$ cat src/rtl/vga_timing_pkg.sv
// Shared constants for the VGA timing generator: 640x480@60 defaults, totals,
// a ceiling-log2 helper and the colour-bit assignment of the test-pattern bars.
package vga_timing_pkg;

   localparam int unsigned CLK_DIV_DEF  = 4;
   localparam int unsigned H_ACTIVE_DEF = 640;
   localparam int unsigned H_FP_DEF     = 16;
   localparam int unsigned H_SYNC_DEF   = 96;
   localparam int unsigned H_BP_DEF     = 48;
   localparam int unsigned V_ACTIVE_DEF = 480;
   localparam int unsigned V_FP_DEF     = 10;
   localparam int unsigned V_SYNC_DEF   = 2;
   localparam int unsigned V_BP_DEF     = 33;

   localparam int unsigned H_TOTAL_DEF = H_ACTIVE_DEF + H_FP_DEF + H_SYNC_DEF + H_BP_DEF;
   localparam int unsigned V_TOTAL_DEF = V_ACTIVE_DEF + V_FP_DEF + V_SYNC_DEF + V_BP_DEF;

   // Test pattern: eight bars, bar index bits select full-scale R/G/B.
   localparam int unsigned NUM_BARS      = 8;
   localparam int unsigned BAR_RED_BIT   = 0;
   localparam int unsigned BAR_GREEN_BIT = 1;
   localparam int unsigned BAR_BLUE_BIT  = 2;

   // Ceiling log2, never below 1 so a counter always has at least one bit.
   function automatic int unsigned clog2(input int unsigned n);
      int unsigned r;
      r = 1;
      while ((64'd1 << r) < 64'(n)) begin
         r++;
      end
      return r;
   endfunction

endpackage

$ cat src/rtl/px_en_div.sv
// Pixel-enable divider: counts system clocks while enabled and strobes o_px_en
// for one clock out of every CLK_DIV. Holds its count while i_enb is low.
module px_en_div
   import vga_timing_pkg::*;
#(
   parameter int unsigned CLK_DIV = CLK_DIV_DEF
) (
   input  logic clk,
   input  logic i_sclr,
   input  logic i_enb,
   output logic o_px_en
);

   localparam int unsigned   DW       = clog2(CLK_DIV);
   localparam logic [DW-1:0] DIV_LAST = DW'(CLK_DIV - 1);

   logic [DW-1:0] div_q, div_d;

   // Next divider value: advance and wrap only while enabled.
   always_comb begin
      div_d = div_q;
      if (i_enb) begin
         div_d = (div_q == DIV_LAST) ? '0 : div_q + DW'(1);
      end
   end

   // Divider state with asynchronous clear.
   always_ff @(posedge clk or posedge i_sclr) begin
      if (i_sclr) begin
         div_q <= '0;
      end else begin
         div_q <= div_d;
      end
   end

   // Reset term keeps the strobe low during clear even when CLK_DIV is 1.
   assign o_px_en = i_enb & ~i_sclr & (div_q == DIV_LAST);

endmodule

$ cat src/rtl/vga_timing_gen.sv
// VGA timing generator and pixel output stage. Horizontal/vertical counters
// advance on each pixel strobe; markers are registered from the next counter
// values, and the colour/sync pins lag the counters by one pixel slot.
// Build option VGA_TIMING_PATTERN_EN replaces the external colour inputs with
// an internal eight-bar test pattern.
module vga_timing_gen
   import vga_timing_pkg::*;
#(
   parameter int unsigned CLK_DIV   = CLK_DIV_DEF,
   parameter int unsigned H_ACTIVE  = H_ACTIVE_DEF,
   parameter int unsigned H_FP      = H_FP_DEF,
   parameter int unsigned H_SYNC    = H_SYNC_DEF,
   parameter int unsigned H_BP      = H_BP_DEF,
   parameter int unsigned V_ACTIVE  = V_ACTIVE_DEF,
   parameter int unsigned V_FP      = V_FP_DEF,
   parameter int unsigned V_SYNC    = V_SYNC_DEF,
   parameter int unsigned V_BP      = V_BP_DEF,
   parameter bit          HSYNC_POL = 1'b0,
   parameter bit          VSYNC_POL = 1'b0,
   parameter int unsigned COLOR_W   = 4
) (
   input  logic                                                clk,
   input  logic                                                i_sclr,
   input  logic                                                i_enb,
   input  logic [COLOR_W-1:0]                                  i_red,
   input  logic [COLOR_W-1:0]                                  i_green,
   input  logic [COLOR_W-1:0]                                  i_blue,
   output logic                                                o_px_en,
   output logic [clog2(H_ACTIVE+H_FP+H_SYNC+H_BP)-1:0]         o_hidx,
   output logic [clog2(V_ACTIVE+V_FP+V_SYNC+V_BP)-1:0]         o_vidx,
   output logic                                                o_active,
   output logic                                                o_line_start,
   output logic                                                o_frame_start,
   output logic                                                o_vga_hsync,
   output logic                                                o_vga_vsync,
   output logic [COLOR_W-1:0]                                  o_vga_red,
   output logic [COLOR_W-1:0]                                  o_vga_green,
   output logic [COLOR_W-1:0]                                  o_vga_blue
);

   localparam int unsigned H_TOTAL = H_ACTIVE + H_FP + H_SYNC + H_BP;
   localparam int unsigned V_TOTAL = V_ACTIVE + V_FP + V_SYNC + V_BP;
   localparam int unsigned HW      = clog2(H_TOTAL);
   localparam int unsigned VW      = clog2(V_TOTAL);

   localparam logic [HW-1:0] H_LAST = HW'(H_TOTAL - 1);
   localparam logic [VW-1:0] V_LAST = VW'(V_TOTAL - 1);

   // Sync windows compared in 32 bits so an end equal to the total cannot wrap.
   localparam int unsigned H_SYNC_BEG = H_ACTIVE + H_FP;
   localparam int unsigned H_SYNC_END = H_ACTIVE + H_FP + H_SYNC;
   localparam int unsigned V_SYNC_BEG = V_ACTIVE + V_FP;
   localparam int unsigned V_SYNC_END = V_ACTIVE + V_FP + V_SYNC;

   logic px_en;

   logic [HW-1:0]      hidx_q, hidx_d;
   logic [VW-1:0]      vidx_q, vidx_d;
   logic               active_q, active_d;
   logic               line_q, line_d;
   logic               frame_q, frame_d;
   logic               hs_q, hs_d;
   logic               vs_q, vs_d;
   logic [COLOR_W-1:0] red_q, red_d;
   logic [COLOR_W-1:0] green_q, green_d;
   logic [COLOR_W-1:0] blue_q, blue_d;
   logic [COLOR_W-1:0] src_red, src_green, src_blue;

   px_en_div #(
      .CLK_DIV (CLK_DIV)
   ) u_px_en_div (
      .clk     (clk),
      .i_sclr  (i_sclr),
      .i_enb   (i_enb),
      .o_px_en (px_en)
   );

`ifdef VGA_TIMING_PATTERN_EN
   // Bar width assumes H_ACTIVE >= NUM_BARS.
   localparam int unsigned BAR_W = H_ACTIVE / NUM_BARS;

   logic [2:0] bar;
   logic       unused_src;

   assign unused_src = ^{i_red, i_green, i_blue};

   // Pattern source: bar index from the current column, saturating at the last bar.
   always_comb begin
      if ((32'(hidx_q) / BAR_W) >= (NUM_BARS - 1)) begin
         bar = 3'd7;
      end else begin
         bar = 3'(32'(hidx_q) / BAR_W);
      end
      src_red   = {COLOR_W{bar[BAR_RED_BIT]}};
      src_green = {COLOR_W{bar[BAR_GREEN_BIT]}};
      src_blue  = {COLOR_W{bar[BAR_BLUE_BIT]}};
   end
`else
   // External source: image generator drives colour for the current index.
   always_comb begin
      src_red   = i_red;
      src_green = i_green;
      src_blue  = i_blue;
   end
`endif

   // Counter advance and marker decode from the post-advance position.
   always_comb begin
      hidx_d   = hidx_q;
      vidx_d   = vidx_q;
      active_d = active_q;
      line_d   = 1'b0;
      frame_d  = 1'b0;
      if (px_en) begin
         if (hidx_q == H_LAST) begin
            hidx_d = '0;
            vidx_d = (vidx_q == V_LAST) ? '0 : vidx_q + VW'(1);
         end else begin
            hidx_d = hidx_q + HW'(1);
         end
         active_d = (32'(hidx_d) < H_ACTIVE) && (32'(vidx_d) < V_ACTIVE);
         line_d   = (hidx_d == '0);
         frame_d  = (hidx_d == '0) && (vidx_d == '0);
      end
   end

   // Pin stage: decode from the current (pre-advance) position, one slot behind.
   always_comb begin
      hs_d    = hs_q;
      vs_d    = vs_q;
      red_d   = red_q;
      green_d = green_q;
      blue_d  = blue_q;
      if (px_en) begin
         hs_d    = ((32'(hidx_q) >= H_SYNC_BEG) && (32'(hidx_q) < H_SYNC_END)) ?
                   HSYNC_POL : ~HSYNC_POL;
         vs_d    = ((32'(vidx_q) >= V_SYNC_BEG) && (32'(vidx_q) < V_SYNC_END)) ?
                   VSYNC_POL : ~VSYNC_POL;
         red_d   = active_q ? src_red   : '0;
         green_d = active_q ? src_green : '0;
         blue_d  = active_q ? src_blue  : '0;
      end
   end

   // All timing and pin state; counters park at the last position so the first
   // strobe lands on (0,0).
   always_ff @(posedge clk or posedge i_sclr) begin
      if (i_sclr) begin
         hidx_q   <= H_LAST;
         vidx_q   <= V_LAST;
         active_q <= 1'b0;
         line_q   <= 1'b0;
         frame_q  <= 1'b0;
         hs_q     <= ~HSYNC_POL;
         vs_q     <= ~VSYNC_POL;
         red_q    <= '0;
         green_q  <= '0;
         blue_q   <= '0;
      end else begin
         hidx_q   <= hidx_d;
         vidx_q   <= vidx_d;
         active_q <= active_d;
         line_q   <= line_d;
         frame_q  <= frame_d;
         hs_q     <= hs_d;
         vs_q     <= vs_d;
         red_q    <= red_d;
         green_q  <= green_d;
         blue_q   <= blue_d;
      end
   end

   assign o_px_en       = px_en;
   assign o_hidx        = hidx_q;
   assign o_vidx        = vidx_q;
   assign o_active      = active_q;
   // Pulses are suppressed while frozen even if one was just registered.
   assign o_line_start  = line_q & i_enb;
   assign o_frame_start = frame_q & i_enb;
   assign o_vga_hsync   = hs_q;
   assign o_vga_vsync   = vs_q;
   assign o_vga_red     = red_q;
   assign o_vga_green   = green_q;
   assign o_vga_blue    = blue_q;

endmodule

$ cat config.mk
export PLATFORM = ihp-sg13g2
export DESIGN_NAME = vga_timing_gen
export DESIGN_NICKNAME = d
export VERILOG_FILES = /design/src/rtl/vga_timing_pkg.sv /design/src/rtl/px_en_div.sv /design/src/rtl/vga_timing_gen.sv
export SDC_FILE = /design/constraint.sdc
export NUM_CORES = 1
export LEC_CHECK = 0
export BUFFER_PORTS_ARGS = -buffer_cell sg13g2_buf_4
export CORE_AREA = 24 24 125 128
export CTS_CLUSTER_DIAMETER = 30
export DETAILED_ROUTE_END_ITERATION = 6
export DIE_AREA = 0 0 149 152
export HOLD_SLACK_MARGIN = 0.12
export RECOVER_POWER = 50
export SETUP_SLACK_MARGIN = 0.4
export SYNTH_ARGS = -nofsm -noshare
export SYNTH_HDL_FRONTEND = slang
export SYNTH_HIERARCHICAL = 1
export SYNTH_SLANG_ARGS = --single-unit
$ cat constraint.sdc
create_clock -name clk -period 1.5 [get_ports clk]
set_clock_uncertainty 0.1 [all_clocks]
set_input_delay 0.45 -clock clk [delete_from_list [all_inputs] [get_ports clk]]
set_output_delay 0.45 -clock clk [all_outputs]
set_load 0.02 [all_outputs]
$ cat ihp-sg13g2_excerpts/config.mk
# Some lines of ihp-sg13g2/config.mk
# The design's config.mk overrides what is set with ?=.
export DONT_USE_CELLS += \
sg13g2_lgcp_1 \
sg13g2_sighold \
sg13g2_slgcp_1 \
sg13g2_dfrbp_2
export IO_PLACER_V ?= Metal2
export IO_PLACER_H ?= Metal3
export MIN_ROUTING_LAYER    ?= Metal2
export MAX_ROUTING_LAYER    ?= Metal5
$ cat ihp-sg13g2_excerpts/tech.lef
# Some lines of ihp-sg13g2/lef/sg13g2_tech.lef
LAYER Metal1
  TYPE ROUTING ;
  DIRECTION HORIZONTAL ;
  PITCH 0.42 ;
  WIDTH 0.16 ;
END Metal1
LAYER Metal2
  TYPE ROUTING ;
  DIRECTION VERTICAL ;
  PITCH 0.48 ;
  WIDTH 0.20 ;
END Metal2
LAYER Metal3
  TYPE ROUTING ;
  DIRECTION HORIZONTAL ;
  PITCH 0.42 ;
  WIDTH 0.20 ;
END Metal3
LAYER Metal4
  TYPE ROUTING ;
  DIRECTION VERTICAL ;
  PITCH 0.48 ;
  WIDTH 0.20 ;
END Metal4
LAYER Metal5
  TYPE ROUTING ;
  DIRECTION HORIZONTAL ;
  PITCH 0.42 ;
  WIDTH 0.20 ;
END Metal5
# Some lines of ihp-sg13g2/lef/sg13g2_stdcell.lef
SITE CoreSite
  CLASS CORE ;
  SIZE 0.48 BY 3.78 ;
END CoreSite
$ cat ihp-sg13g2_excerpts/setRC.tcl
# Some lines of ihp-sg13g2/setRC.tcl
# kohm/um and pF/um, for estimates until the routed wires are extracted.
set_layer_rc -layer Metal2 -resistance 2.53519E-03 -capacitance 1.69121E-04
set_layer_rc -layer Metal3 -resistance 1.54329E-03 -capacitance 1.82832E-04
set_layer_rc -layer Metal4 -resistance 6.31424E-04 -capacitance 1.66454E-04
set_layer_rc -layer Metal5 -resistance 6.84051E-04 -capacitance 8.57431E-05
set_wire_rc -signal -resistance 2.07259E-03 -capacitance 1.73072E-04
set_wire_rc -clock -resistance 2.48603E-03 -capacitance 1.44812E-04
$ cat ihp-sg13g2_excerpts/cells.lib
/* An excerpt, not the whole library; the values are those that the flow read. Cells: for some kinds
   of gate, the type with the most instances after synthesis (run 1). Some cells of the worst setup
   path after synthesis (run 1) are included. Delay tables are given for some arcs of that path, cut
   to the rows and columns near its slews and loads. Of an arc's conditions, only those that set its
   delay on the path are kept. Further tables are examples, with their first few index points only.
   Other cells, attributes and tables are omitted. */
/* ihp-sg13g2/lib/sg13g2_stdcell_typ_1p20V_25C.lib */
library (sg13g2_stdcell_typ_1p20V_25C) {
  delay_model : table_lookup;
  capacitive_load_unit (1,pf);
  leakage_power_unit : "1pW";
  time_unit : "1ns";
  voltage_unit : "1V";
  input_threshold_pct_fall : 50;
  input_threshold_pct_rise : 50;
  nom_temperature : 25;
  nom_voltage : 1.2;
  output_threshold_pct_fall : 50;
  output_threshold_pct_rise : 50;
  slew_lower_threshold_pct_fall : 20;
  slew_lower_threshold_pct_rise : 20;
  slew_upper_threshold_pct_fall : 80;
  slew_upper_threshold_pct_rise : 80;
  operating_conditions (sg13g2_stdcell_typ_1p20V_25C) {
    process : 1;
    temperature : 25;
    voltage : 1.2;
  }
  power_lut_template (POWER_7x7ds1) {
    variable_1 : input_transition_time;
    variable_2 : total_output_net_capacitance;
  }
  lu_table_template (TIMING_DELAY_7x7ds1) {
    variable_1 : input_net_transition;
    variable_2 : total_output_net_capacitance;
  }
  power_lut_template (passive_POWER_7x1ds1) {
    variable_1 : input_transition_time;
  }
  cell (sg13g2_a22oi_1) {
    area : 10.8486;
    pin (Y) {
      direction : "output";
      function : "!((A1*A2)+(B1*B2))";
      timing () {
        related_pin : "A2";
        timing_sense : negative_unate;
        timing_type : combinational;
        when : "(A1 * B1)";
        cell_rise (TIMING_DELAY_7x7ds1) {
          index_1 ("0.0186, 0.0966, 0.174");
          index_2 ("0.001, 0.0234, 0.039");
          values ( \
            "0.0613914, 0.19217, 0.281642", \
            "0.0914372, 0.225951, 0.315976", \
            "0.110246, 0.254308, 0.345001" \
          );
        }
      }
    }
    pin (A1) {
      direction : "input";
      capacitance : 0.00310361;
      rise_capacitance : 0.00308057;
      fall_capacitance : 0.00312665;
    }
    pin (A2) {
      direction : "input";
      capacitance : 0.00309569;
      rise_capacitance : 0.00314706;
      fall_capacitance : 0.00304433;
    }
    pin (B1) {
      direction : "input";
      capacitance : 0.00303787;
      rise_capacitance : 0.00317505;
      fall_capacitance : 0.0029007;
    }
    pin (B2) {
      direction : "input";
      capacitance : 0.00301539;
      rise_capacitance : 0.00307879;
      fall_capacitance : 0.002952;
    }
  }
  cell (sg13g2_dfrbpq_1) {
    area : 48.9888;
    cell_leakage_power : 510.516;
    pin (Q) {
      direction : "output";
      function : "IQ";
    }
    pin (CLK) {
      direction : "input";
      capacitance : 0.00276968;
      rise_capacitance : 0.00296935;
      fall_capacitance : 0.00253673;
      internal_power () {
        rise_power (passive_POWER_7x1ds1) {
          index_1 ("0.0186, 0.0966");
          values ( \
            "0.0110468, 0.0106605" \
          );
        }
      }
    }
    pin (D) {
      direction : "input";
      capacitance : 0.00141962;
      rise_capacitance : 0.00140953;
      fall_capacitance : 0.00142972;
    }
    pin (RESET_B) {
      direction : "input";
      capacitance : 0.00508666;
      rise_capacitance : 0.00509659;
      fall_capacitance : 0.00507838;
    }
    ff (IQ,IQN) {
      clear : "RESET_B'";
      clocked_on : "CLK";
      next_state : "D";
    }
  }
  cell (sg13g2_inv_1) {
    area : 5.4432;
    cell_leakage_power : 63.0032;
    pin (Y) {
      direction : "output";
      function : "!(A)";
    }
    pin (A) {
      direction : "input";
      capacitance : 0.00286745;
      rise_capacitance : 0.0029192;
      fall_capacitance : 0.00281571;
    }
  }
  cell (sg13g2_nand2_1) {
    area : 7.2576;
    cell_leakage_power : 81.2456;
    pin (Y) {
      direction : "output";
      function : "!(A*B)";
      timing () {
        related_pin : "B";
        timing_sense : negative_unate;
        timing_type : combinational;
        cell_fall (TIMING_DELAY_7x7ds1) {
          index_1 ("0.0186, 0.0966, 0.174");
          index_2 ("0.001, 0.0234");
          values ( \
            "0.0350609, 0.128175", \
            "0.0596944, 0.16506", \
            "0.0739712, 0.196359" \
          );
        }
      }
    }
    pin (A) {
      direction : "input";
      capacitance : 0.00288593;
      rise_capacitance : 0.00292764;
      fall_capacitance : 0.00284422;
    }
    pin (B) {
      direction : "input";
      capacitance : 0.00297812;
      rise_capacitance : 0.00309603;
      fall_capacitance : 0.0028602;
    }
  }
  cell (sg13g2_nor2_1) {
    area : 7.2576;
    pin (Y) {
      direction : "output";
      function : "!(A+B)";
      timing () {
        related_pin : "B";
        timing_sense : negative_unate;
        timing_type : combinational;
        cell_rise (TIMING_DELAY_7x7ds1) {
          index_1 ("0.0966, 0.174, 0.3294");
          index_2 ("0.001, 0.0234");
          values ( \
            "0.0583183, 0.203188", \
            "0.0706742, 0.236449", \
            "0.0875366, 0.294866" \
          );
        }
      }
    }
    pin (A) {
      direction : "input";
      capacitance : 0.00304068;
      rise_capacitance : 0.00301218;
      fall_capacitance : 0.00306918;
    }
    pin (B) {
      direction : "input";
      capacitance : 0.00291906;
      rise_capacitance : 0.00299277;
      fall_capacitance : 0.00284534;
    }
  }
  cell (sg13g2_o21ai_1) {
    area : 9.072;
    cell_leakage_power : 126.64;
    pin (Y) {
      direction : "output";
      function : "!((A1+A2)*B1)";
      timing () {
        related_pin : "B1";
        timing_sense : negative_unate;
        timing_type : combinational;
        when : "(!A1 * A2)";
        cell_fall (TIMING_DELAY_7x7ds1) {
          index_1 ("0.0186, 0.0966");
          index_2 ("0.001, 0.0234");
          values ( \
            "0.0305325, 0.125421", \
            "0.0513187, 0.164905" \
          );
        }
      }
      internal_power () {
        related_pin : "B1";
        rise_power (POWER_7x7ds1) {
          index_1 ("0.0186, 0.0966");
          index_2 ("0.001, 0.0234, 0.039");
          values ( \
            "0.00172614, 0.00224959, 0.00224182", \
            "0.00156982, 0.00200902, 0.00204874" \
          );
        }
      }
    }
    pin (A1) {
      direction : "input";
      capacitance : 0.00337155;
      rise_capacitance : 0.00346418;
      fall_capacitance : 0.00327892;
    }
    pin (A2) {
      direction : "input";
      capacitance : 0.0033406;
      rise_capacitance : 0.00352754;
      fall_capacitance : 0.00315366;
    }
    pin (B1) {
      direction : "input";
      capacitance : 0.00320963;
      rise_capacitance : 0.00329962;
      fall_capacitance : 0.00311964;
    }
  }
  cell (sg13g2_xnor2_1) {
    area : 14.5152;
    cell_leakage_power : 194.767;
    pin (Y) {
      direction : "output";
      function : "!(A^B)";
    }
    pin (A) {
      direction : "input";
      capacitance : 0.00562179;
      rise_capacitance : 0.00565498;
      fall_capacitance : 0.0055886;
    }
    pin (B) {
      direction : "input";
      capacitance : 0.00508831;
      rise_capacitance : 0.00510961;
      fall_capacitance : 0.00506701;
    }
  }
}
---- The excerpt's cells in the synthesized netlist (run 1) ----
instances and area
  cell type                      number  area of all instances (um^2)
  dfrbpq_1                       39      1910.6
  inv_1                          29      157.9
  o21ai_1                        21      190.5
  nand2_1                        17      123.4
  xnor2_1                        12      174.2
  a22oi_1                        12      130.2
  nor2_1                         9       65.3
  types not in the excerpt (19)  71      734.8
  all cells                      210     3486.8

---- Slew, load and delay along the worst setup path after synthesis (run 1) ----
OpenSTA, ideal clock, no wires.
launch
  kind .................................... input-to-reg
  arrival at the input port ............... 0.4500 ns
arc by arc
  cell type  arc     transitions  input transition (ns)  output load (pF)  arc delay (ns)  output arrival (ns)
  nand2_2    A->Y    rise->fall   0.0000                 0.0079            0.0372          0.4872
  nor3_1     C->Y    fall->rise   0.0392                 0.0246            0.2741          0.7613
  nor2b_1    B_N->Y  rise->rise   0.3380                 0.0113            0.2198          0.9811
  nand2_1    B->Y    rise->fall   0.1187                 0.0176            0.1454          1.1265
  nor2_1     B->Y    fall->rise   0.1306                 0.0093            0.1207          1.2471
  nand3_1    C->Y    rise->fall   0.1105                 0.0030            0.0990          1.3461
  a22oi_1    A2->Y   fall->rise   0.0688                 0.0033            0.0944          1.4405
  o21ai_1    B1->Y   rise->fall   0.0704                 0.0014            0.0464          1.4869
at the end point
  arrival time ............................ 1.4869 ns
  data required time ...................... 1.2716 ns
  path slack .............................. -0.2153 ns

==> qor.txt, run 1 <==
Outcome: completed
Setup crit end kind: flop
Non-filler cells, final: 387
Worst slew pin tran: 0.242 ns
Worst EP required: 1.52 ns
Root Buffer: buf_4
Fin Hold WS: 0.188 ns
Yosys warns: 4
First-pass GRT wire length: 14300 um
Startpoint types: input port
Cell count after synthesis: 210
CP max FO: 2
N_diodes: 0
Number of distinct library cells after synthesis: 26
Core area: 9910 um^2
Remaining Overflow, GRT: 0
Clock latency on the worst-skew pair: 0.23 ns
Fin crit share: 98.3%
Top Ports: 53
Synth area leader: dfrbpq_1
Wire per inst: 26.4 um
Ranking of synthesized cells by area: dfrbpq_1 55%, o21ai_1 5.5%, xnor2_1 5.0%
Setup Viol. Count Final: 0
Tapcells: 0
Slew HR: 90.3%
Pins over their fanout limit: 0
Seq/Total Area, Yosys: 54.8%
Fraction of layout cells with a size suffix above 1: 37.7%
Top-count cell post-synth: dfrbpq_1
CTS buffer count: 9
Vias per Instance: 5.63
Syn nets: 225
Post-Syn Area per Cell: 16.6 um^2
Nets: 397
CTS H-tree lvls: 3
Metal4 wire length: 672 um
P_leak: 302 nW
Top FF cell, synth: dfrbpq_1
Initial DRC Count: 131
Synth top cells by count: 39 x dfrbpq_1, 29 x inv_1, 21 x o21ai_1
Placed inst area: 4530 um^2
Die W: 149 um
Routability cong.: 0.513
Post-synthesis register bit count: 39
Fin area: 6210 um^2
Drt first pass iters: 4
CTS Sinks: 39
VDD IR max: 6780 uV
Initial antenna violation count: 0
Vias: 2180
Total Wirelength: 10200 um
WS Path Type: in -> reg
Filler cells: 469
# DRC: 0
Fin. max-slew vios: 0
Vias in the first global route: 2086
Critical path data arrival time: 1.49 ns
Die height: 152 um
Port-buffer cells: 52
Post-Place Cells: 291
Hold Fails Final Rpt: 0
Quantity of hold-fixing buffers added after cts: 0
Cell row count: 26
RSZ-0062 raised after global routing: yes
Area of the mapped netlist: 3490 um^2
Layout area overhead: 77.9%
ANT nets after route: 0
Metal3 WL: 3510 um
WL Metal2: 6050 um
Pwr per Cell Area: 664 nW/um^2
Achievable Freq: 0.678 GHz
Die area: 22600 um^2
Min Tclk post-route: 1.47 ns
Yosys top cell area share: 54.8%
Max_cap viols: 0
HPWL after detailed placement: 6220 um
Initial Util: 35.2%
Hold Crit Class: reg -> reg
CTS max path bufs: 2
Clock transition at path regs: 0.04 ns
Total track usage: 5.75%
Pin count of the biggest net entering global routing: 9
CTS tree: built
==> flip-flops by register name, summed over array words and instances (netlist names) <==
name               flops
o_vidx                10
o_active               1
o_vga_red              4
o_vga_hsync            1
o_vga_vsync            1
o_hidx                10
line_q                 1
o_vga_blue             4
o_vga_green            4
u_px_en_div/div_q      2
frame_q                1
==> cells in the final DEF (no fill, tap or decap) <==
cell      count
nor4_1        2
inv_4         7
nand3_1      12
a22oi_1      12
nand2_2       7
nor3_1        5
or4_1         3
a21oi_1       4
nor4_2        5
inv_1        20
nand4_1       4
buf_16        8
nor2_1        7
buf_8        42
nor2b_2       1
xor2_1        3
a221oi_1      2
o21ai_1      21
nor3_2        4
and2_2        5
xnor2_1      12
buf_1        93
nand2_1      11
nor2b_1       1
dfrbpq_2     19
dfrbpq_1     20
nor2_2        2
buf_2        15
nand2b_1      4
a21o_1        3
buf_4        27
inv_8         3
and4_1        1
and3_1        1
or4_2         1
==> routing by layer <==
metal   up-vias  GRT usage [%]  share of wire [%]
Metal1     1100              -                  -
Metal2      984           15.7                 59
Metal3       96           7.70                 34
Metal4        0          0.415                6.6
Metal5        -              0                  0
==> critical path, cell delays in order <==
cell,delay [ns]
buf_16,0.05
nand2_2,0.05
buf_2,0.08
buf_1,0.06
buf_1,0.07
buf_1,0.07
buf_1,0.06
buf_1,0.06
buf_1,0.06
buf_1,0.06
buf_1,0.06
buf_1,0.07
buf_2,0.07
buf_1,0.06
buf_1,0.07
xnor2_1,0.08
==> timing repair <==
item	4_1_cts	5_1_grt
endpoints found under the setup margin	67	76
resized for setup	106	56
setup buffers	59	21
pin swaps	12	16
==> power by group <==
group,internal [mW],total (mW),switching (mW)
Clock,0.267,0.518,0.251
Sequential,1.77,1.93,0.154
Combinational,0.982,1.68,0.694
==> stage by stage <==
step / TNS [ns] / util (%) / setup WS, ns / total power [mW]
2_1_floorplan: 0 / - / 0.00473 / 2.35
3_3_place_gp: -0.0718 / 45.7 / -0.0718 / 2.80
3_5_place_dp: -0.165 / 45.7 / -0.0986 / 2.81
4_1_cts: 0 / 58.3 / 0.106 / 3.83
5_1_grt: -0.151 / 62.6 / -0.0792 / 4.32
6_report: 0 / 62.6 / 0.0261 / 4.12
==> path summary, 6_finish.rpt <==
kind,depth (start not counted),from,endpoint,slack [ns]
max in group asynchronous,4,i_sclr,o_vga_green[3]$_DFFE_PP0P_,0.23
min in group asynchronous,2,i_sclr,u_px_en_div/div_q[1]$_DFFE_PP0P_,0.38
setup / recovery,16,i_enb,u_px_en_div/div_q[1]$_DFFE_PP0P_,0.03
setup reg to reg,8,o_hidx[6]$_DFFE_PP0P_,o_vidx[3]$_DFFE_PP1P_,0.03
hold reg to reg,1,u_px_en_div/div_q[1]$_DFFE_PP0P_,u_px_en_div/div_q[1]$_DFFE_PP0P_,0.19
hold / removal,1,u_px_en_div/div_q[1]$_DFFE_PP0P_,u_px_en_div/div_q[1]$_DFFE_PP0P_,0.19
==> cell families (layout without fill, tap and decap cells) <==
group	count (synthesis)	in the layout	synth area share [%]
AND/OR/NAND/NOR	76	76	20.3
buffers and inverters	38	215	6.50
flip-flops	39	39	54.8
XOR/XNOR	15	15	6.24
AO/OA/AOI/OAI	42	42	12.2
==> final cells by class <==
type	count	area, um^2	area share [%]
repair buffers	170	2380	38.4
clock buffers	15	174	2.81
flip-flops and latches	39	1950	31.3
multi-input cells	133	1460	23.6
clock inverters	1	5.44	0.0877
inverters	29	234	3.77
Power figures use the tool's default switching activity.
==> run 2: changes to the inputs <==
Settings changed: CTS_BUF_LIST from default to sg13g2_buf_2 sg13g2_buf_4 sg13g2_buf_8.
==> run 2 against run 1 <==
  * Sequential share of layout area fell by 1.7 points
  * Register-to-register slack improved by 0.02 ns
  * Combinational power is 7% higher
  * Wire length up 7.3%
  * Highest routed layer unchanged
==> qor.txt, run 2 (synthesis results as in run 1) <==
Achievable Freq: 0.671 GHz (-1.1%)
Clock transition at path regs: 0.05 ns (about the same)
Setup ws final: 0.0104 ns (-0.0157 ns)
VDD IR max: 5590 uV (-18%)
Total Wirelength: 11000 um (+7.3%)
NetSw: 1.16 mW (+5.8%)
Startpoint types: input port
Drt first pass iters: 4 (unchanged)
Remaining Overflow, GRT: 0 (unchanged)
R2R Path End: u_px_en_div/div_q[1]$_DFFE_PP0P_
Routability cong.: 0.513 (unchanged)
Worst slew pin tran: 0.223 ns (-0.0191 ns)
Vias per Instance: 5.81 (+3.1%)
# DRC: 0 (unchanged)
Critical path's most frequent cell: buf_1
ANT nets after route: 0 (unchanged)
Worst EP required: 1.53 ns (about the same)
Layout area overhead: 90.6%
Pre-CTS WS: -0.0986 ns (unchanged)
WHS Path Cells: 1 (unchanged)
Int Pwr: 3.15 mW (+4.2%)
Sequential power share: 45.2% (-1.6 points)
Vias in the first global route: 2112 (+1.2%)
Outcome: completed
Initial DRC Count: 179 (+37%)
Fin. max-slew vios: 0 (unchanged)
WS Path Type: in -> reg
Port-buffer cells: 52 (unchanged)
Cell row count: 26 (unchanged)
CTS max path bufs: 2 (unchanged)
WL Metal2: 6430 um (+6.2%)
Initial antenna violation count: 0 (unchanged)
Slowest-stage cell, CP: buf_2
Tapcells: 0 (unchanged)
Max_cap viols: 0 (unchanged)
HPWL after detailed placement: 6220 um (unchanged)
Metal4 wire length: 837 um (+25%)
Core area: 9910 um^2 (unchanged)
First-pass GRT wire length: 14000 um (-1.6%)
Critical path data arrival time: 1.52 ns (+0.03 ns)
Sw frac: 27.0% (+0.31 points)
Commonest non-fill, non-tap cell in the layout: buf_1
Reg2Reg Setup Slack: 0.05 ns (+0.02 ns)
Combinational share of power: 41.5% (+0.9 points)
Die height: 152 um (unchanged)
Post-Place Cells: 291 (unchanged)
Post-layout util: 67.1% (+4.5 points)
Hold Path End: u_px_en_div/div_q[0]$_DFFE_PP0P_
Wire per inst: 27.4 um (+3.8%)
Pwr per Cell Area: 649 nW/um^2 (-2.3%)
Vias: 2323 (+6.6%)
R2R depth: 15 (+7)
Largest stage delay on the critical path: 0.09 ns (about the same)
CTS Sinks: 39 (unchanged)
Slew HR: 91.1% (+0.76 points)
Root Buffer: buf_4
Metal3 WL: 3710 um (+5.8%)
P_leak: 290 nW (-3.8%)
CTS H-tree lvls: 3 (unchanged)
Most frequent cells in the layout: 91 x buf_1, 44 x buf_8, 34 x dfrbpq_2
N_diodes: 0 (unchanged)
Hold Crit Class: reg -> reg
Worst hold start: u_px_en_div/div_q[0]$_DFFE_PP0P_
Nets: 410 (+3.3%)
Total track usage: 5.67% (-0.084 points)
Clock latency on the worst-skew pair: 0.24 ns (about the same)
Die area: 22600 um^2 (unchanged)
R2R Path Start: u_px_en_div/div_q[0]$_DFFE_PP0P_
Hold Fails Final Rpt: 0 (unchanged)
Top Ports: 53 (unchanged)
Setup Viol. Count Final: 0 (unchanged)
CTS tree: built
Fin Hold WS: 0.182 ns (-0.00653 ns)
Non-filler cells, final: 400 (+3.4%)
RSZ-0062 raised after global routing: yes
Fraction of layout cells with a size suffix above 1: 45.5% (+7.8 points)
Fin crit share: 99.3% (+1.0 points)
Pin count of the biggest net entering global routing: 9 (unchanged)
Initial Util: 35.2% (unchanged)
Setup crit end kind: flop
Clock power frac: 13.3% (+0.7 points)
CP max FO: 2 (unchanged)
CP Cell Sequence: buf_16, nand2_2, buf_2, buf_1, buf_1, buf_1, buf_1, buf_1, buf_1, buf_1, buf_1, buf_1, buf_2, buf_1, buf_1, xnor2_1
Pins over their fanout limit: 0 (unchanged)
Min Tclk post-route: 1.49 ns (+0.0157 ns)
CTS buffer count: 9 (unchanged)
Die W: 149 um (unchanged)
Setup_tns: 0 ns (unchanged)
run 2: final cells by class:
type,instances,area [um^2]
clock inverter,1,5.44
fill,424,3260
inverter,29,240
timing repair buffer,183,2770
multi-input combinational,133,1480
clock buffer,15,185
sequential,39,1970
run 2: worst max-delay path by stage:
stage           from                               end  slack [ns]  cells after the start
6_report       i_enb  u_px_en_div/div_q[1]$_DFFE_PP0P_        0.01                     16
5_1_grt        i_enb  u_px_en_div/div_q[1]$_DFFE_PP0P_       -0.03                     16
3_5_place_dp   i_enb                 frame_q$_DFF_PP0_        -0.1                      8
2_1_floorplan  i_enb             o_hidx[9]$_DFFE_PP1P_       0.005                      8
4_1_cts        i_enb                           o_px_en        0.11                      5
3_3_place_gp   i_enb                 frame_q$_DFF_PP0_       -0.07                      8
run 2: metal layers:
| layer | track usage (%) | vias to the layer above | part of all wire, % |
|---|---|---|---|
| Metal4 | 0.435 | 0 | 7.6 |
| Metal2 | 15.3 | 1075 | 59 |
| Metal3 | 7.71 | 125 | 34 |
| Metal5 | 0 | - | 0 |
| Metal1 | - | 1123 | - |
run 2: per-stage QoR:
step	area (um^2)	total power [mW]
4_1_cts	5760	3.82
2_1_floorplan	3530	2.35
6_report	6650	4.31
5_1_grt	6650	4.50
3_3_place_gp	4530	2.80
3_5_place_dp	4530	2.81
run 2: power groups by stage:
stage | combinational, mW | clock (mW) | sequential [mW]
after floorplan | 0.412 | 0 | 1.94
after global placement | 0.908 | 0 | 1.89
after detailed placement | 0.919 | 0 | 1.89
after CTS | 1.37 | 0.555 | 1.90
after global routing | 1.90 | 0.627 | 1.97
final | 1.79 | 0.572 | 1.95
run 2: repair_timing:
action / in CTS / in global routing
setup buffers: 58 / 35
gates resized for setup: 102 / 84
pin swaps: 9 / 25
endpoints found under the setup margin: 67 / 76
hold buffers: 0 / 0
cloned: 0 / 0
endpoints found under the hold margin: 0 / 0
run 2: critical path: cells and delay by family:
kind	cells	cell delay, ns
and+or+nand+nor	1	0.05
xor gates and xnor gates	1	0.08
buffers and inverters	14	0.93
==> run 3: changes to the inputs <==
Settings changed: CORE_AREA 24 24 125 128 to 24 24 110 147, DIE_AREA 0 0 149 152 to 0 0 134 171, PLACE_DENSITY from default to 0.67.
Clock period 1.5 ns to 1.6 ns, I/O delays scaled along.
==> run 3 against run 2 <==
  * Combinational power down 27%
  * Setup slack improved by 0.052 ns
  * Clock power down 11%
  * Sequential power fell by 9%
  * Total power shrank 17%
  * Non-clock buffer count shrank 35
  * Global-route usage decreased by 0.35 points
  * Sequential share of layout area is 3.1 points higher
  * Cell area down 11%
  * Count of clock-buffer cells in the layout stayed put
  * Wire length fell by 11%
  * Flip-flop and latch count is the same
  * Critical endpoint is now o_hidx[8]$_DFFE_PP1P_
==> qor.txt, run 3 (synthesis results as in run 1) <==
# DRC: 0 (unchanged)
Total track usage: 5.32% (-0.35 points)
Combinational share of power: 36.2% (-5.3 points)
Initial DRC Count: 176 (-1.7%)
WHS Path Cells: 1 (unchanged)
Wire per inst: 26.8 um (-2.3%)
Die height: 171 um (+13%)
Min Tclk post-route: 1.54 ns
Fin. max-slew vios: 0 (unchanged)
Drt first pass iters: 4 (unchanged)
Post-layout util: 58.8% (-8.3 points)
Die W: 134 um (-10%)
Most frequent cells in the layout: 76 x buf_1, 30 x buf_4, 26 x buf_8
Hold Fails Final Rpt: 0 (unchanged)
Top Ports: 53 (unchanged)
VDD IR max: 4030 uV (-28%)
Vias per Instance: 5.84 (+0.48%)
CTS buffer count: 9 (unchanged)
Worst slew pin tran: 0.278 ns (+0.0552 ns)
Clock latency on the worst-skew pair: 0.23 ns (about the same)
Placed inst area: 4420 um^2 (-2.3%)
CTS Sinks: 39 (unchanged)
RSZ-0062 raised after global routing: yes
Tapcells: 0 (unchanged)
Pin count of the biggest net entering global routing: 9 (unchanged)
WS Path Type: in -> reg
CTS max path bufs: 2 (unchanged)
Achievable Freq: 0.650 GHz
Cell row count: 31 (+19%)
Remaining Overflow, GRT: 0 (unchanged)
Fraction of layout cells with a size suffix above 1: 38.1% (-7.4 points)
Nets: 375 (-8.5%)
NetSw: 945 uW (-19%)
Pwr per Cell Area: 605 nW/um^2 (-6.8%)
Initial Util: 34.6% (-0.56 points)
Root Buffer: buf_4
Post-Place Cells: 282 (-3.1%)
Outcome: completed
Commonest non-fill, non-tap cell in the layout: buf_1
Power Total: 3.58 mW (-17%)
ANT nets after route: 0 (unchanged)
CP max FO: 4 (+2)
Worst EP required: 1.61 ns (+0.08 ns)
Setup crit end kind: flop
Sw frac: 26.4% (-0.57 points)
N_diodes: 0 (unchanged)
HPWL after detailed placement: 6280 um (+0.90%)
Die area: 22900 um^2 (+1.2%)
Fin area: 5920 um^2 (-11%)
Vias in the first global route: 1931 (-8.6%)
Layout area overhead: 69.7%
Routability cong.: 0.524 (+2.0%)
Clock transition at path regs: 0.05 ns (about the same)
Core area: 10100 um^2 (+1.6%)
CTS H-tree lvls: 3 (unchanged)
Port-buffer cells: 52 (unchanged)
Non-filler cells, final: 365 (-8.8%)
CTS tree: built
Int Pwr: 2.63 mW (-16%)
Startpoint types: input port
Hold Crit Class: reg -> reg
Clock power frac: 14.3% (+1.0 points)
First-pass GRT wire length: 13100 um (-6.4%)
Critical path data arrival time: 1.55 ns (+0.03 ns)
Total Wirelength: 9790 um (-11%)
Slew HR: 88.9% (-2.2 points)
Fin crit share: 96.1%
Pins over their fanout limit: 0 (unchanged)
Vias: 2130 (-8.3%)
Setup_tns: 0 ns (unchanged)
Max_cap viols: 0 (unchanged)
R2R depth: 11 (-4)
Initial antenna violation count: 0 (unchanged)
P_leak: 323 nW (+11%)
Sequential power share: 49.5% (+4.3 points)
Filler cells: 498 (+17%)
Setup Viol. Count Final: 0 (unchanged)
## run 3: what timing repair did
| item | CTS | global route |
|---|---|---|
| hold buffers | 0 | 0 |
| setup buffers | 33 | 34 |
| pin swaps | 9 | 14 |
| resized for setup | 60 | 73 |
| endpoints found under the setup margin | 52 | 58 |
## run 3: final timing paths
check	start	endpoint	slack [ns]
setup / recovery	i_enb	o_hidx[8]$_DFFE_PP1P_	0.06
hold / removal	u_px_en_div/div_q[1]$_DFFE_PP0P_	u_px_en_div/div_q[1]$_DFFE_PP0P_	0.19
setup reg to reg	u_px_en_div/div_q[0]$_DFFE_PP0P_	o_hidx[8]$_DFFE_PP1P_	0.15
hold reg to reg	u_px_en_div/div_q[1]$_DFFE_PP0P_	u_px_en_div/div_q[1]$_DFFE_PP0P_	0.19
max in group asynchronous	i_sclr	o_active$_DFFE_PP0P_	0.54
min in group asynchronous	i_sclr	u_px_en_div/div_q[0]$_DFFE_PP0P_	0.40
## run 3: metrics by stage
step                      hold slack [ns]  worst slack [ns]
after floorplan                     0.158            0.0747
after global placement              0.173            0.0143
after detailed placement            0.177           -0.0104
after CTS                           0.192             0.144
after global routing                0.205            0.0282
final                               0.186            0.0625
## run 3: worst max-delay path, cell delays in order
cell,delay [ns]
buf_16,0.05
nand2_1,0.06
nor3_2,0.13
buf_1,0.10
buf_1,0.07
buf_1,0.07
nor2b_2,0.13
nand2_2,0.10
buf_1,0.11
buf_8,0.08
o21ai_1,0.11
o21ai_1,0.06
## run 3: power groups by stage
stage | Clock, mW | Combinational (mW) | Sequential, mW
after CTS | 0.522 | 1.02 | 1.78
after detailed placement | 0 | 0.803 | 1.81
after global placement | 0 | 0.799 | 1.80
after global routing | 0.568 | 1.39 | 1.79
final | 0.511 | 1.30 | 1.77
after floorplan | 0 | 0.387 | 1.82
## run 3: layer usage
metal   up-vias  routed length, um  track usage, %
Metal5        -                 30               0
Metal4        2                735               0
Metal3      104               3490            7.00
Metal2      967               5540            15.3
Metal1     1057                  -               -
## run 3: cell type report
class / instances / area [um^2] / area share [%]
Multi-Input combinational cell: 133 / 1460 / 24.7
Clock inverter: 1 / 5.44 / 0.0920
Clock buffer: 15 / 185 / 3.13
Timing Repair Buffer: 148 / 2130 / 36.0
Inverter: 29 / 189 / 3.19
Sequential cell: 39 / 1940 / 32.8
